## config.mk

```make
export PLATFORM = asap7
export DESIGN_NAME = fifo_slave_port_flat
export DESIGN_NICKNAME = d
export VERILOG_FILES = /design/src/rtl/fifo_slave_port_if.sv /design/src/rtl/fifo_slave_port.sv /design/src/flat_wrapper.sv
export SDC_FILE = /design/constraint.sdc
export NUM_CORES = 1
export LEC_CHECK = 0
export BUFFER_PORTS_ARGS = -buffer_cell BUFx2_ASAP7_75t_R
export CELL_PAD_IN_SITES_DETAIL_PLACEMENT = 0
export CELL_PAD_IN_SITES_GLOBAL_PLACEMENT = 1
export CORE_MARGIN = 1
export CORE_UTILIZATION = 37
export CORNER = TC
export DETAILED_ROUTE_END_ITERATION = 8
export GPL_TIMING_DRIVEN = 0
export MAX_ROUTING_LAYER = M5
export PLACE_DENSITY = 0.77
export SETUP_SLACK_MARGIN = 50.0
export SLEW_MARGIN = 20
export SYNTH_ARGS = -nofsm -noshare
export SYNTH_HDL_FRONTEND = slang
export SYNTH_SLANG_ARGS = --single-unit
```

## constraint.sdc

```tcl
# times in ps, capacitances in fF
create_clock -name clk -period 230 [get_ports clk]
set_input_delay 11.5 -clock clk [delete_from_list [all_inputs] [get_ports clk]]
set_output_delay 11.5 -clock clk [all_outputs]
set_load 5 [all_outputs]
```

## src/rtl/fifo_slave_port_if.sv

```systemverilog
// Handshake and bus bundle between the slave-side FIFO engine and its surroundings.
// slave: the controller's view. master: the view of the FIFO pins and byte streams that drive it.
interface fifo_slave_port_if;
  logic       fifo_dir;
  logic       fifo_dor;
  logic       fifo_si;
  logic       fifo_sob;
  logic       fifo_wnr;
  logic [7:0] sd_out;
  logic       sd_oe;
  logic [7:0] sd_in;
  logic [7:0] tx_data;
  logic       tx_valid;
  logic       tx_ready;
  logic [7:0] rx_data;
  logic       rx_valid;
  logic       rx_ready;

  modport slave (
    input  fifo_dir, fifo_dor, sd_in, tx_data, tx_valid, rx_ready,
    output fifo_si, fifo_sob, fifo_wnr, sd_out, sd_oe, tx_ready, rx_data, rx_valid
  );

  modport master (
    output fifo_dir, fifo_dor, sd_in, tx_data, tx_valid, rx_ready,
    input  fifo_si, fifo_sob, fifo_wnr, sd_out, sd_oe, tx_ready, rx_data, rx_valid
  );
endinterface

```

## src/rtl/fifo_slave_port.sv

```systemverilog
// Sequential engine that drains the host->slave SN74HCT40105 into rx and fills the slave->host one from tx.
// Optional feature macro: FIFO_SLAVE_COUNT_EN adds the tx_count/rx_count transfer counters.
module fifo_slave_port #(
  parameter int PULSE_CYCLES = 4,
  parameter int SETUP_CYCLES = 2
) (
  input  logic                clk,
  input  logic                reset,
  fifo_slave_port_if.slave    bus
`ifdef FIFO_SLAVE_COUNT_EN
  ,
  output logic [15:0]         tx_count,
  output logic [15:0]         rx_count
`endif
);

  localparam int MAX_PS = (PULSE_CYCLES > SETUP_CYCLES) ? PULSE_CYCLES : SETUP_CYCLES;
  localparam int MAX_C  = (MAX_PS > 3) ? MAX_PS : 3;
  localparam int CNT_W  = $clog2(MAX_C) + 1;

  localparam logic [CNT_W-1:0] SETUP_LD   = CNT_W'(SETUP_CYCLES - 1);
  localparam logic [CNT_W-1:0] PULSE_LD   = CNT_W'(PULSE_CYCLES - 1);
  localparam logic [CNT_W-1:0] RECOVER_LD = CNT_W'(2);

  typedef enum logic [2:0] {
    S_IDLE, S_WR_SETUP, S_WR_PULSE, S_WR_HOLD, S_RD_SETUP, S_RD_PULSE, S_RECOVER
  } state_t;

  typedef enum logic {OP_WRITE, OP_READ} op_t;

  logic             r_dir_s1, r_dir_s, r_dor_s1, r_dor_s;
  state_t           r_state, w_state_nxt;
  logic [CNT_W-1:0] r_cnt, w_cnt_nxt;
  logic             r_si, w_si_nxt;
  logic             r_sob, w_sob_nxt;
  logic             r_wnr, w_wnr_nxt;
  logic             r_oe, w_oe_nxt;
  logic [7:0]       r_sd_out, w_sd_out_nxt;
  logic [7:0]       r_rx_data, w_rx_data_nxt;
  logic             r_rx_valid, w_rx_valid_nxt;
  op_t              r_last_op, w_last_op_nxt;
  logic             w_wr_elig, w_rd_elig, w_grant_wr, w_grant_rd;
  logic             w_si_rise, w_rx_cap;

  // DIR/DOR come straight off the FIFO pins, unrelated to clk
  always_ff @(posedge clk) begin
    if (reset) begin
      r_dir_s1 <= 1'b0;
      r_dir_s  <= 1'b0;
      r_dor_s1 <= 1'b0;
      r_dor_s  <= 1'b0;
    end else begin
      r_dir_s1 <= bus.fifo_dir;
      r_dir_s  <= r_dir_s1;
      r_dor_s1 <= bus.fifo_dor;
      r_dor_s  <= r_dor_s1;
    end
  end

  assign w_wr_elig  = bus.tx_valid & r_dir_s;
  assign w_rd_elig  = r_dor_s & ~r_rx_valid;
  assign w_grant_wr = w_wr_elig & (~w_rd_elig | (r_last_op == OP_READ));
  assign w_grant_rd = w_rd_elig & (~w_wr_elig | (r_last_op == OP_WRITE));

  always_ff @(posedge clk) begin
    if (reset) begin
      r_state    <= S_IDLE;
      r_cnt      <= '0;
      r_si       <= 1'b0;
      r_sob      <= 1'b1;
      r_wnr      <= 1'b0;
      r_oe       <= 1'b0;
      r_sd_out   <= 8'h00;
      r_rx_data  <= 8'h00;
      r_rx_valid <= 1'b0;
      r_last_op  <= OP_WRITE;
    end else begin
      r_state    <= w_state_nxt;
      r_cnt      <= w_cnt_nxt;
      r_si       <= w_si_nxt;
      r_sob      <= w_sob_nxt;
      r_wnr      <= w_wnr_nxt;
      r_oe       <= w_oe_nxt;
      r_sd_out   <= w_sd_out_nxt;
      r_rx_data  <= w_rx_data_nxt;
      r_rx_valid <= w_rx_valid_nxt;
      r_last_op  <= w_last_op_nxt;
    end
  end

  // Every state exits when its down-counter reaches zero; each exit reloads it for the next state
  always_comb begin
    w_state_nxt    = r_state;
    w_cnt_nxt      = (r_cnt != '0) ? r_cnt - CNT_W'(1) : r_cnt;
    w_si_nxt       = r_si;
    w_sob_nxt      = r_sob;
    w_wnr_nxt      = r_wnr;
    w_oe_nxt       = r_oe;
    w_sd_out_nxt   = r_sd_out;
    w_rx_data_nxt  = r_rx_data;
    w_rx_valid_nxt = r_rx_valid & ~bus.rx_ready;
    w_last_op_nxt  = r_last_op;
    case (r_state)
      S_IDLE: begin
        if (w_grant_wr) begin
          w_sd_out_nxt = bus.tx_data;
          w_wnr_nxt    = 1'b1;
          w_oe_nxt     = 1'b1;
          w_state_nxt  = S_WR_SETUP;
          w_cnt_nxt    = SETUP_LD;
        end else if (w_grant_rd) begin
          w_state_nxt  = S_RD_SETUP;
          w_cnt_nxt    = SETUP_LD;
        end
      end
      S_WR_SETUP: if (r_cnt == '0) begin
        w_si_nxt    = 1'b1;
        w_state_nxt = S_WR_PULSE;
        w_cnt_nxt   = PULSE_LD;
      end
      S_WR_PULSE: if (r_cnt == '0) begin
        w_si_nxt    = 1'b0;
        w_state_nxt = S_WR_HOLD;
        w_cnt_nxt   = SETUP_LD;
      end
      S_WR_HOLD: if (r_cnt == '0) begin
        w_oe_nxt      = 1'b0;
        w_wnr_nxt     = 1'b0;
        w_last_op_nxt = OP_WRITE;
        w_state_nxt   = S_RECOVER;
        w_cnt_nxt     = RECOVER_LD;
      end
      S_RD_SETUP: if (r_cnt == '0) begin
        w_rx_data_nxt  = bus.sd_in;
        w_rx_valid_nxt = 1'b1;
        w_sob_nxt      = 1'b0;
        w_state_nxt    = S_RD_PULSE;
        w_cnt_nxt      = PULSE_LD;
      end
      S_RD_PULSE: if (r_cnt == '0) begin
        w_sob_nxt     = 1'b1;
        w_last_op_nxt = OP_READ;
        w_state_nxt   = S_RECOVER;
        w_cnt_nxt     = RECOVER_LD;
      end
      S_RECOVER: if (r_cnt == '0) begin
        w_state_nxt = S_IDLE;
      end
      default: begin
        w_state_nxt = S_IDLE;
        w_cnt_nxt   = '0;
      end
    endcase
  end

  assign w_si_rise = (r_state == S_WR_SETUP) && (r_cnt == '0);
  assign w_rx_cap  = (r_state == S_RD_SETUP) && (r_cnt == '0);

`ifdef FIFO_SLAVE_COUNT_EN
  logic [15:0] r_tx_count, r_rx_count;

  always_ff @(posedge clk) begin
    if (reset) begin
      r_tx_count <= 16'h0000;
      r_rx_count <= 16'h0000;
    end else begin
      if (w_si_rise) r_tx_count <= r_tx_count + 16'h0001;
      if (w_rx_cap)  r_rx_count <= r_rx_count + 16'h0001;
    end
  end

  assign tx_count = r_tx_count;
  assign rx_count = r_rx_count;
`else
  logic w_unused_strobes;
  assign w_unused_strobes = w_si_rise ^ w_rx_cap;
`endif

  assign bus.tx_ready = (r_state == S_IDLE) & r_dir_s & w_grant_wr;
  assign bus.fifo_si  = r_si;
  assign bus.fifo_sob = r_sob;
  assign bus.fifo_wnr = r_wnr;
  assign bus.sd_oe    = r_oe;
  assign bus.sd_out   = r_sd_out;
  assign bus.rx_data  = r_rx_data;
  assign bus.rx_valid = r_rx_valid;

endmodule

```

## src/flat_wrapper.sv

```systemverilog
// flat-port wrapper written by rule: the top's interface ports become plain ports
module fifo_slave_port_flat 
#(
  parameter int PULSE_CYCLES = 4,
  parameter int SETUP_CYCLES = 2
)
  (clk, reset, bus_fifo_dir, bus_fifo_dor, bus_sd_in, bus_tx_data, bus_tx_valid, bus_rx_ready, bus_fifo_si, bus_fifo_sob, bus_fifo_wnr, bus_sd_out, bus_sd_oe, bus_tx_ready, bus_rx_data, bus_rx_valid);
  fifo_slave_port_if bus_i ();
  input  logic clk;
  input  logic reset;
  input wire logic [$bits(bus_i.fifo_dir)-1:0] bus_fifo_dir;
  input wire logic [$bits(bus_i.fifo_dor)-1:0] bus_fifo_dor;
  input wire logic [$bits(bus_i.sd_in)-1:0] bus_sd_in;
  input wire logic [$bits(bus_i.tx_data)-1:0] bus_tx_data;
  input wire logic [$bits(bus_i.tx_valid)-1:0] bus_tx_valid;
  input wire logic [$bits(bus_i.rx_ready)-1:0] bus_rx_ready;
  output wire logic [$bits(bus_i.fifo_si)-1:0] bus_fifo_si;
  output wire logic [$bits(bus_i.fifo_sob)-1:0] bus_fifo_sob;
  output wire logic [$bits(bus_i.fifo_wnr)-1:0] bus_fifo_wnr;
  output wire logic [$bits(bus_i.sd_out)-1:0] bus_sd_out;
  output wire logic [$bits(bus_i.sd_oe)-1:0] bus_sd_oe;
  output wire logic [$bits(bus_i.tx_ready)-1:0] bus_tx_ready;
  output wire logic [$bits(bus_i.rx_data)-1:0] bus_rx_data;
  output wire logic [$bits(bus_i.rx_valid)-1:0] bus_rx_valid;
  assign bus_i.fifo_dir = bus_fifo_dir;
  assign bus_i.fifo_dor = bus_fifo_dor;
  assign bus_i.sd_in = bus_sd_in;
  assign bus_i.tx_data = bus_tx_data;
  assign bus_i.tx_valid = bus_tx_valid;
  assign bus_i.rx_ready = bus_rx_ready;
  assign bus_fifo_si = bus_i.fifo_si;
  assign bus_fifo_sob = bus_i.fifo_sob;
  assign bus_fifo_wnr = bus_i.fifo_wnr;
  assign bus_sd_out = bus_i.sd_out;
  assign bus_sd_oe = bus_i.sd_oe;
  assign bus_tx_ready = bus_i.tx_ready;
  assign bus_rx_data = bus_i.rx_data;
  assign bus_rx_valid = bus_i.rx_valid;
  fifo_slave_port #(.PULSE_CYCLES(PULSE_CYCLES), .SETUP_CYCLES(SETUP_CYCLES)) u_core (.clk(clk), .reset(reset), .bus(bus_i));
endmodule
```

==> results of run 1 <==
==> cell usage in the layout (no fill, tap or decap), types with 2 or more instances in the layout <==
| cell type | Yosys | layout |
|---|---|---|
| BUFx3 | 0 | 15 |
| BUFx4f | 0 | 4 |
| OR3x1 | 6 | 6 |
| INVx2 | 1 | 2 |
| AND3x4 | 0 | 2 |
| DFFHQNx1 | 31 | 30 |
| AO21x1 | 8 | 8 |
| AND3x1 | 3 | 2 |
| NOR2x1 | 4 | 3 |
| BUFx6f | 4 | 10 |
| AOI21x1 | 6 | 6 |
| NAND2x1 | 15 | 14 |
| NOR2x2 | 1 | 2 |
| OA21x2 | 7 | 7 |
| OR2x2 | 11 | 11 |
| OA211x2 | 17 | 17 |
| AND2x2 | 5 | 5 |
| BUFx2 | 5 | 63 |
| INVx1 | 26 | 24 |
==> power by group through the flow <==
stage | clock network, mW | logic (mW) | registers, mW
floorplan | 0 | 0.241 | 0.255
global placement | 0 | 0.291 | 0.258
detailed placement | 0 | 0.291 | 0.258
CTS | 0.104 | 0.341 | 0.250
global route | 0.109 | 0.378 | 0.252
finish | 0.102 | 0.363 | 0.249
==> worst min-delay path: stages <==
cell and delay [ps]:
BUFx2 15, BUFx2 17, OA211x2 29
==> logic make-up (layout without fill, tap and decap cells) <==
| family | Yosys count | in the layout | synth area share [%] |
|---|---|---|---|
| AOI/OAI and AO/OA | 41 | 41 | 21.6 |
| xor gates and xnor gates | 1 | 1 | 0.760 |
| adders and majority gates | 1 | 1 | 0.622 |
| buffers and inverters | 38 | 122 | 11.7 |
| DFF | 31 | 31 | 42.8 |
| and+or+nand+nor | 50 | 50 | 22.5 |
==> registers in the layout, indices dropped and copies added, names as in the netlist <==
| signal | count |
|---|---|
| u_core.r_dir_s | 1 |
| u_core.r_last_op | 1 |
| u_core.bus.fifo_si | 1 |
| u_core.r_cnt | 3 |
| u_core.bus.rx_data | 8 |
| u_core.bus.rx_valid | 1 |
| u_core.bus.fifo_sob | 1 |
| u_core.r_dor_s1 | 1 |
| u_core.bus.fifo_wnr | 1 |
| u_core.bus.sd_out | 8 |
| u_core.r_dor_s | 1 |
| u_core.r_state | 3 |
| u_core.r_dir_s1 | 1 |
==> final cells by class <==
cell class	instances	area, µm²
Sequential cell	31	9.05
Tap cell	54	1.57
Inverter	28	1.36
Fill cell	285	24.5
Clock buffer	7	0.685
Timing Repair Buffer	77	6.34
Buffer	10	1.27
Multi-Input combinational cell	93	9.91
==> metal layers <==
| layer | part of all wire, % | wire length, µm | GRT usage, % |
|---|---|---|---|
| M2 | 40 | 175 | 13.6 |
| M3 | 47 | 207 | 12.2 |
| M4 | 7.8 | 34 | 3.31 |
| M5 | 4.6 | 20 | 2.21 |
| M6 | 0 | 0 | - |
| M7 | 0 | 0 | - |
==> worst max-delay path by stage <==
stage               depth (start not counted)  slack, ps               from             endpoint
finish                                      9        -20  u_core.r_state[1]  u_core.bus.rx_valid
global placement                            7        -21    u_core.r_cnt[1]  u_core.bus.rx_valid
CTS                                         9        -19  u_core.r_state[1]  u_core.bus.rx_valid
global route                                7        -26  u_core.r_state[1]         bus_tx_ready
floorplan                                   7         -9    u_core.r_cnt[1]  u_core.bus.rx_valid
detailed placement                          7        -20    u_core.r_cnt[1]  u_core.bus.rx_valid
==> per-stage QoR <==
step	instances	setup WS [ps]	area, µm²
after floorplan	162	-9.24	21.2
after global placement	258	-21.0	25.9
after detailed placement	258	-20.0	25.9
after CTS	295	-19.3	29.6
after global routing	300	-25.9	30.2
final	300	-19.8	30.2
==> what timing repair did <==
action                     CTS  global route
setup buffers               14             4
resized for setup           17             7
pin swaps                    6             3
setup endpoints to repair   27            29
hold buffers                15             0
hold endpoints to repair    19             0
gates cloned                 1             1
==> metrics.yaml, run 1 <==
cts.path.max_buffers: 2
die_area_um2: 91.2
viasPerCell: 5.40
critical_path.endpoint_type: "flip-flop"
maxCapViolCount: 0
grt_max_degree: 11
synthesis.area_um2: 21.1
violations: "setup timing"
start_kind: "flip-flop"
cp.buffers_inverters: 5
relSlewSlack_pct: 81.8
finalSetupViolations: 21
p_leak_nw: 31.7
fmax_ghz: 4.00
arrival_ps: 288
drt-initial-drc-count: 6
grt_pass1_vias: 1609
cts_tree: "built"
report.power.total_uw: 715
syn_avg_cell_area_um2: 0.130
worst_pin_slew_ps: 58.2
cts.sinks: 31
p_switching_uw: 253
syn2layout_area_growth_pct: 43.1
floorplan.initialDensity_pct: 38.6
slowest_stage: "DFFHQNx1"
htree_levels: 2
swShare_pct: 35.4
worst_slack_ps: -19.8
overflow: 0
fin_worst_skew_ps: 3.80
dp_hpwl_um: 290
cpPeakStageDelay_ps: 58
power_frac_comb_pct: 50.8
synth_cell_type_count: 28
hold_end: "u_core.bus.rx_data[3]"
fin_nets: 268
power_frac_clock_pct: 14.3
min_path_cells: 3
r2r_cells: 9
seqPwrFrac_pct: 34.9
die_w_um: 9.55
min_period_ps: 250
drive_gt1_share_pct: 60.2
tns_ps: -269
path_cells: "BUFx6f > BUFx6f > INVx3 > OR3x1 > OR2x2 > BUFx6f > BUFx12f > OA21x2 > NOR2x2"
drcViolationCount: 0
synth_ff_type: "DFFHQNx1"
row_count: 27
yosys_warnings: 1
worstPathMaxFanout: 6
status: "finished, violations left"
yosys-top-cells-area: "DFFHQNx1 (43%), OA211x2 (9.4%), NAND2x1 (6.2%)"
hold_viol_final: 0
netlist.area_leader.share_pct: 42.8
core_area_um2: 54.7
yosys.area.top_type: "DFFHQNx1"
crit_family: "buffers and inverters"
wl_per_cell_um: 1.46
rr_startpoint: "u_core.r_state[1]"
internal_power_uw: 462
path_class: "flip-flop to flip-flop"
dieHeight_um: 9.55
cp.required_ps: 269
clk_pin_slew_worst_paths_ps: 31
cpMostUsedCell: "BUFx6f"
synth.most_common_cell: "DFFHQNx1"
drv_slew: 0
ys_seq_elements: 31
period_share_pct: 109
postSynthCellCount: 162
synthTopCellsByCount: "DFFHQNx1 (31), INVx1 (26), OA211x2 (17)"
wirelength_um: 438
grt_usage_pct: 8.33
num_vias: 1619
clk_latency_ps: 50
port_buffers: 42
ir_worst_vdd_mv: 5.09
n_antenna_cell: 0
hold_path.class: "input pin to flip-flop"
worstReg2RegEnd: "u_core.bus.rx_valid"
root_buffer: "BUFx2"
place_congestion: 0.553
grt_pass1_wl_um: 719
postLayoutCoreUtil_pct: 55.2
ioPinCount: 44
postSynth.asyncResetShare_pct: 0
ant_nets: 0
holdWs_ps: 4.79
dr.pass1.iters: 3
reg2reg_slack_ps: -20
cts-buffers-inserted: 5
seq_area_frac_synth_pct: 42.8
synth_fp_nets: 184
worstHoldStart: "bus_sd_in[3]"
rsz0062_at_grt: "yes"
power_density_nw_per_um2: 23700
Note: power is estimated with default switching activity, not from simulation.
==> run 2: changes to the inputs <==
--- a/config.mk
+++ b/config.mk
@@ -8,6 +8,7 @@
 export BUFFER_PORTS_ARGS = -buffer_cell BUFx2_ASAP7_75t_R
 export CELL_PAD_IN_SITES_DETAIL_PLACEMENT = 0
 export CELL_PAD_IN_SITES_GLOBAL_PLACEMENT = 1
+export CORE_ASPECT_RATIO = 0.7
 export CORE_MARGIN = 1
 export CORE_UTILIZATION = 37
 export CORNER = TC
==> run 2 against run 1 <==
The run still ends with setup timing unresolved; sequential cell count stayed put; sequential power hardly changed; wire length is 1.6% higher; worst setup slack better by 3.8 ps; combinational power is 2% higher; non-clock buffer count is 2 higher; fmax is 1.5% higher; clock-buffer cell count stayed put; sequential share of layout area is 0.12 points lower; critical path type unchanged; critical endpoint unchanged; largest cell class unchanged.
==> metrics.yaml, run 2 (synthesis results as in run 1) <==
floorplan.initialDensity_pct: 37.9  # -0.66 points
grt_pass1_wl_um: 721  # +0.28%
power_frac_clock_pct: 13.9  # -0.4 points
port_buffers: 42  # unchanged
grt_pass1_vias: 1661  # +3.2%
hold_viol_final: 0  # unchanged
core_area_um2: 55.7  # +1.7%
r2r_cells: 9  # unchanged
cpMostUsedCell: "BUFx6f"
dp_hpwl_um: 301  # +4.1%
cts_tree: "built"
m4_wirelength_um: 33  # -2.9%
htree_levels: 2  # unchanged
cts.sinks: 31  # unchanged
drt-m2-wl_um: 200  # +14%
hold_path.class: "input pin to flip-flop"
seqPwrFrac_pct: 34.7  # -0.2 points
fin_nets: 270  # +0.75%
tns_ps: -233  # +36.8 ps
route.m3.wl_um: 181  # -13%
cts.path.max_buffers: 2  # unchanged
grt_max_degree: 11  # unchanged
worstHoldStart: "reset"
worst_pin_slew_ps: 64.5  # +6.34 ps
ioPinCount: 44  # unchanged
wl_per_cell_um: 1.51  # +3.7%
dieHeight_um: 8.32  # -13%
arrival_ps: 285  # -4 ps
fmax_ghz: 4.06  # +1.5%
worst_slack_ps: -16.0  # +3.79 ps
drv_slew: 0  # unchanged
violations: "setup timing"
rr_startpoint: "u_core.r_state[1]"
final_cell_mix: "BUFx2 (64), DFFHQNx1 (30), INVx1 (24), BUFx3 (17), OA211x2 (17)"
overflow: 0  # unchanged
power_density_nw_per_um2: 23700  # -0.15%
cp.buffers_inverters: 5  # unchanged
place_congestion: 0.563  # +1.8%
slowest_stage: "DFFHQNx1"
ant_nets: 0  # unchanged
relSlewSlack_pct: 79.8  # -2.0 points
path_cells: "BUFx6f > BUFx6f > INVx4 > OR3x1 > OR2x2 > BUFx6f > BUFx12f > OA21x2 > NOR2x2"
reg2reg_slack_ps: -16  # +4 ps
n_fill_cell: 290  # +1.8%
p_leak_nw: 32.8  # +3.2%
worst-path-stages: 9  # unchanged
min_path_cells: 3  # unchanged
internal_power_uw: 464  # +0.51%
dpl.cell_count: 250  # -3.1%
mostFrequentLayoutCell: "BUFx2"
die_area_um2: 91.7  # +0.53%
rsz0062_at_grt: "yes"
clk_pin_slew_worst_paths_ps: 30  # about the same
crit_family: "buffers and inverters"
n_antenna_cell: 0  # unchanged
power_frac_comb_pct: 51.4  # +0.6 points
viasPerCell: 5.74  # +6.5%
row_count: 23  # -15%
dr.pass1.iters: 3  # unchanged
period_share_pct: 107  # -1.6 points
start_kind: "flip-flop"
drcViolationCount: 0  # unchanged
wirelength_um: 445  # +1.6%
place_ws_ps: -22.3  # -2.33 ps
worstPathMaxFanout: 6  # unchanged
cp.required_ps: 269  # about the same
path_class: "flip-flop to flip-flop"
fin_worst_skew_ps: 4.81  # +1.01 ps
cpPeakStageDelay_ps: 57  # about the same
drive_gt1_share_pct: 60.5  # +0.32 points
holdWs_ps: 5.39  # +0.598 ps
syn2layout_area_growth_pct: 43.7
drt-initial-drc-count: 12  # +6
postLayoutCoreUtil_pct: 54.5  # -0.73 points
stdcell_count: 294  # -2.0%
finalSetupViolations: 20  # -4.8%
num_vias: 1689  # +4.3%
status: "finished, violations left"
p_switching_uw: 253  # -0.26%
maxCapViolCount: 0  # unchanged
critical_path.endpoint_type: "flip-flop"
clk_latency_ps: 50  # about the same
die_w_um: 11.0  # +15%
ir_worst_vdd_mv: 8.69  # +71%
swShare_pct: 35.3  # -0.18 points
worstReg2RegEnd: "u_core.bus.rx_valid"
hold_end: "u_core.r_state[0]"
root_buffer: "BUFx2"
cts-buffers-inserted: 5  # unchanged
grt_usage_pct: 8.17  # -0.16 points
min_period_ps: 246  # -3.79 ps
## run 2: cell count changes in the layout (fill, tap and decap cells not counted), sizes merged
cell  before  now
BUF       94   96
## run 2: cell type report
| type | instances | area [µm²] | share of cell area [%] |
|---|---|---|---|
| multi-input combinational | 93 | 9.97 | 32.9 |
| sequential | 31 | 9.05 | 29.9 |
| timing repair buffer | 79 | 6.66 | 22.0 |
| inverter | 28 | 1.37 | 4.52 |
| tap | 46 | 1.34 | 4.43 |
| buffer | 10 | 1.22 | 4.04 |
| clock buffer | 7 | 0.685 | 2.26 |
## run 2: how the worst max path moves through the flow
stage / start / to / slack [ps]
after floorplan: u_core.r_cnt[1] / u_core.bus.rx_valid / -9
after global placement: u_core.r_cnt[0] / u_core.bus.rx_valid / -21
after detailed placement: u_core.r_cnt[0] / u_core.bus.rx_valid / -22
after CTS: u_core.r_state[1] / bus_tx_ready / -16
after global routing: u_core.r_state[2] / bus_tx_ready / -24
final: u_core.r_state[1] / u_core.bus.rx_valid / -16
## run 2: timing repair
| item | CTS | global route |
|---|---|---|
| setup buffers | 14 | 6 |
| hold buffers | 15 | 0 |
| cloned | 2 | 0 |
| endpoints found under the hold margin | 19 | 0 |
| pin swaps | 16 | 8 |
| gates resized for setup | 20 | 5 |
| setup endpoints to repair | 28 | 29 |
## run 2: per-stage QoR
stage | area (µm²) | power [mW]
global placement | 25.6 | 0.550
global route | 30.3 | 0.740
floorplan | 21.2 | 0.497
finish | 30.3 | 0.717
detailed placement | 25.6 | 0.551
CTS | 29.6 | 0.698
## run 2: worst register-to-register path: cells and delay by family, from the launching register on
family	cells	stage delay, ps
AOI/OAI and AO/OA	1	19
buffers and inverters	5	90
DFF	1	57
and+or+nand+nor	3	69
## run 2: power groups by stage
stage	combinational, mW	sequential [mW]	clock, mW
detailed placement	0.293	0.258	0
floorplan	0.241	0.255	0
CTS	0.347	0.249	0.102
global route	0.383	0.251	0.106
finish	0.369	0.249	0.0999
global placement	0.292	0.258	0
## run 2: metal layers
| layer | vias to the layer above | share of wire (%) | GRT usage [%] |
|---|---|---|---|
| M1 | 696 | - | - |
| M2 | 875 | 45 | 14.6 |
| M3 | 82 | 41 | 11.0 |
| M4 | 36 | 7.4 | 2.45 |
| M5 | 0 | 6.7 | 2.92 |
| M6 | 0 | 0 | - |
| M7 | - | 0 | - |
==> run 3: changes to the inputs <==
--- a/config.mk
+++ b/config.mk
@@ -5,6 +5,7 @@
 export SDC_FILE = /design/constraint.sdc
 export NUM_CORES = 1
 export LEC_CHECK = 0
+export ABC_AREA = 1
 export BUFFER_PORTS_ARGS = -buffer_cell BUFx2_ASAP7_75t_R
 export CELL_PAD_IN_SITES_DETAIL_PLACEMENT = 0
 export CELL_PAD_IN_SITES_GLOBAL_PLACEMENT = 1
@@ -15,7 +16,7 @@
 export DETAILED_ROUTE_END_ITERATION = 8
 export GPL_TIMING_DRIVEN = 0
 export MAX_ROUTING_LAYER = M5
-export PLACE_DENSITY = 0.77
+export PLACE_DENSITY = 0.76
 export SETUP_SLACK_MARGIN = 50.0
 export SLEW_MARGIN = 20
 export SYNTH_ARGS = -nofsm -noshare
==> run 3 against run 2 <==
The flow still finishes with violations (setup timing); synthesized area rose by 8.9%; wire length rose by 7.9%; cell area rose by 13%; clock-buffer cell count rose by 1; die area rose by 7.0%; global-route usage fell by 0.27 points; non-clock buffer count rose by 20; clock skew rose by 0.67 ps; first-iteration DRC count rose to 2.9 times the previous value; largest cell class unchanged; largest power group unchanged; highest routed layer unchanged.
==> metrics.yaml, run 3 <==
status: "finished, violations left"
violations: "setup timing"
ant_nets: 0  # unchanged
worstPathMaxFanout: 2  # -4
maxCapViolCount: 0  # unchanged
m4_wirelength_um: 32  # -3.0%
worst_slack_ps: -3.28  # +12.7 ps
power_density_nw_per_um2: 23400  # -0.98%
dpl.cell_count: 267  # +6.8%
hold_path.class: "input pin to flip-flop"
internal_power_uw: 512  # +10%
power_frac_comb_pct: 52.9  # +1.5 points
ioPinCount: 44  # unchanged
grt_max_degree: 11  # unchanged
wirelength_um: 480  # +7.9%
tns_ps: -5.19  # +227 ps
p_leak_nw: 38.0  # +16%
num_vias: 1783  # +5.6%
port_buffers: 42  # unchanged
synthTopCellsByCount: "INVx1 (34), DFFHQNx1 (31), OA21x2 (25)"
wl_per_cell_um: 1.45  # -4.2%
floorplan.initialDensity_pct: 38.0  # +0.058 points
route.m3.wl_um: 211  # +17%
worst_pin_slew_ps: 43.9  # -20.6 ps
critical_path.endpoint_type: "output port"
finalSetupViolations: 2  # -90%
yosys-top-cells-area: "DFFHQNx1 (39%), OA21x2 (11%), INVx1 (6.5%)"
hold_viol_final: 0  # unchanged
cts_tree: "built"
arrival_ps: 222  # -63 ps
die_w_um: 11.4  # +3.6%
min_period_ps: 233  # -12.7 ps
dieHeight_um: 8.59  # +3.3%
synth_ff_type: "DFFHQNx1"
drive_gt1_share_pct: 64.7  # +4.2 points
viasPerCell: 5.39  # -6.2%
final_cell_mix: "BUFx2 (83), DFFHQNx1 (31), INVx1 (29), OA21x2 (25), BUFx3 (17)"
swShare_pct: 36.4  # +1.1 points
n_fill_cell: 308  # +6.2%
drt-m2-wl_um: 220  # +10%
syn_avg_cell_area_um2: 0.130  # -0.31%
place_congestion: 0.547  # -2.8%
netlist.area_leader.share_pct: 39.3  # -3.5 points
synthesis.area_um2: 23.0  # +8.9%
yosys_warnings: 1  # unchanged
ys_seq_elements: 31  # unchanged
dp_hpwl_um: 313  # +3.8%
die_area_um2: 98.1  # +7.0%
dr.pass1.iters: 2  # -1
drcViolationCount: 0  # unchanged
highest-signal-layer: "M5"
seqPwrFrac_pct: 29.1  # -5.6 points
postSynth.asyncResetShare_pct: 0  # unchanged
drv_slew: 0  # unchanged
start_kind: "flip-flop"
seq_area_frac_synth_pct: 39.3  # -3.5 points
fin_worst_skew_ps: 5.48  # +0.667 ps
synth_fp_nets: 199  # +8.2%
relSlewSlack_pct: 86.3  # +6.4 points
rsz0062_at_grt: "yes"
htree_levels: 2  # unchanged
ir_worst_vdd_mv: 6.30  # -27%
synth_cell_type_count: 26  # -7.1%
fin_nets: 304  # +13%
period_share_pct: 101  # -5.5 points
grt_pass1_vias: 1748  # +5.2%
ff_latch_area_um2: 9.04  # -0.16%
cts.sinks: 31  # unchanged
grt_usage_pct: 7.90  # -0.27 points
postSynthCellCount: 177  # +9.3%
row_count: 24  # +4.3%
holdWs_ps: 2.70  # -2.68 ps
power_frac_clock_pct: 18.0  # +4.1 points
cts.path.max_buffers: 2  # unchanged
synth.most_common_cell: "INVx1"
clk_pin_slew_worst_paths_ps: 33  # +3 ps
stdcell_count: 331  # +13%
grt_pass1_wl_um: 784  # +8.7%
syn2layout_area_growth_pct: 49.6
cp.required_ps: 219  # -50 ps
fmax_ghz: 4.29  # +5.5%
path_class: "flip-flop to output port"
core_area_um2: 60.5  # +8.7%
overflow: 0  # unchanged
multi_input_area_um2: 11.4  # +14%
cts-buffers-inserted: 5  # unchanged
n_antenna_cell: 0  # unchanged
clk_latency_ps: 52  # about the same
root_buffer: "BUFx2"
place_ws_ps: -9.20  # +13.1 ps
drt-initial-drc-count: 35  # +23
report.power.total_uw: 805  # +12%
yosys.area.top_type: "DFFHQNx1"
mostFrequentLayoutCell: "BUFx2"
p_switching_uw: 293  # +16%
-- run 3: cell types whose count changed after synthesis, sizes merged, moves of 2 or more --
cell,delta
OAI21,+4
AO21,-5
OR2,-8
OA211,-5
INV,+10
NAND2,+2
OR3,-5
OA21,+18
NAND3,+7
NOR2,+4
AOI21,+2
AND2,-3
-- run 3: critical path: stages (launching register included) --
cell and delay (ps):
DFFHQNx1 58, BUFx6f 23, NAND2x2 13, NOR2x2 14, INVx3 12, NOR2x2 11
BUFx6f 21, BUFx6f 18
-- run 3: path summary, 6_finish.rpt --
check | cells after the start | to | slack [ps] | start
hold reg to reg | 1 | u_core.r_dor_s | 48 | u_core.r_dor_s1
setup / recovery | 7 | bus_tx_ready | -3 | u_core.r_state[1]
hold / removal | 3 | u_core.bus.rx_data[5] | 3 | bus_sd_in[5]
setup reg to reg | 9 | u_core.r_state[0] | -2 | u_core.r_state[1]
-- run 3: layout make-up --
class / instances / share of cell area [%]
multi-input combinational: 97 / 33.2
tap: 48 / 4.07
inverter: 38 / 5.64
buffer: 11 / 4.24
timing repair buffer: 98 / 23.4
sequential: 31 / 26.3
clock buffer: 8 / 3.14
-- run 3: power groups by stage --
stage	registers [mW]	clock network, mW	logic, mW
after floorplan	0.243	0	0.291
after global placement	0.245	0	0.341
after detailed placement	0.245	0	0.341
after CTS	0.234	0.146	0.391
after global routing	0.236	0.151	0.444
final	0.234	0.145	0.426
-- run 3: layer usage --
metal / vias up / track usage (%)
M2: 920 / 14.1
M3: 75 / 11.1
M1: 765 / -
M5: 0 / 1.86
M4: 23 / 2.69
M7: - / -
M6: 0 / -
-- run 3: through the flow --
| step | instance area (µm²) | utilization (%) |
|---|---|---|
| detailed placement | 27.5 | 45.4 |
| global placement | 27.5 | 45.4 |
| finish | 34.4 | 56.8 |
| floorplan | 23.0 | - |
| global route | 34.4 | 56.8 |
| CTS | 32.9 | 54.4 |
-- run 3: timing repair --
item,in CTS,in global routing
pin swaps,10,10
gates resized for setup,20,16
hold buffers,33,1
endpoints found under the hold margin,24,1
cloned,0,2
endpoints found under the setup margin,28,29
setup buffers,13,7
-- run 3: cells by family (layout without fill, tap and decap cells) --
group           after synthesis  after routing  share of synthesized area (%)
compound gates               52             52                           24.4
buf+inv                      49            155                           13.8
simple gates                 44             44                           21.8
flops                        31             31                           39.3
xor+xnor                      1              1                          0.698
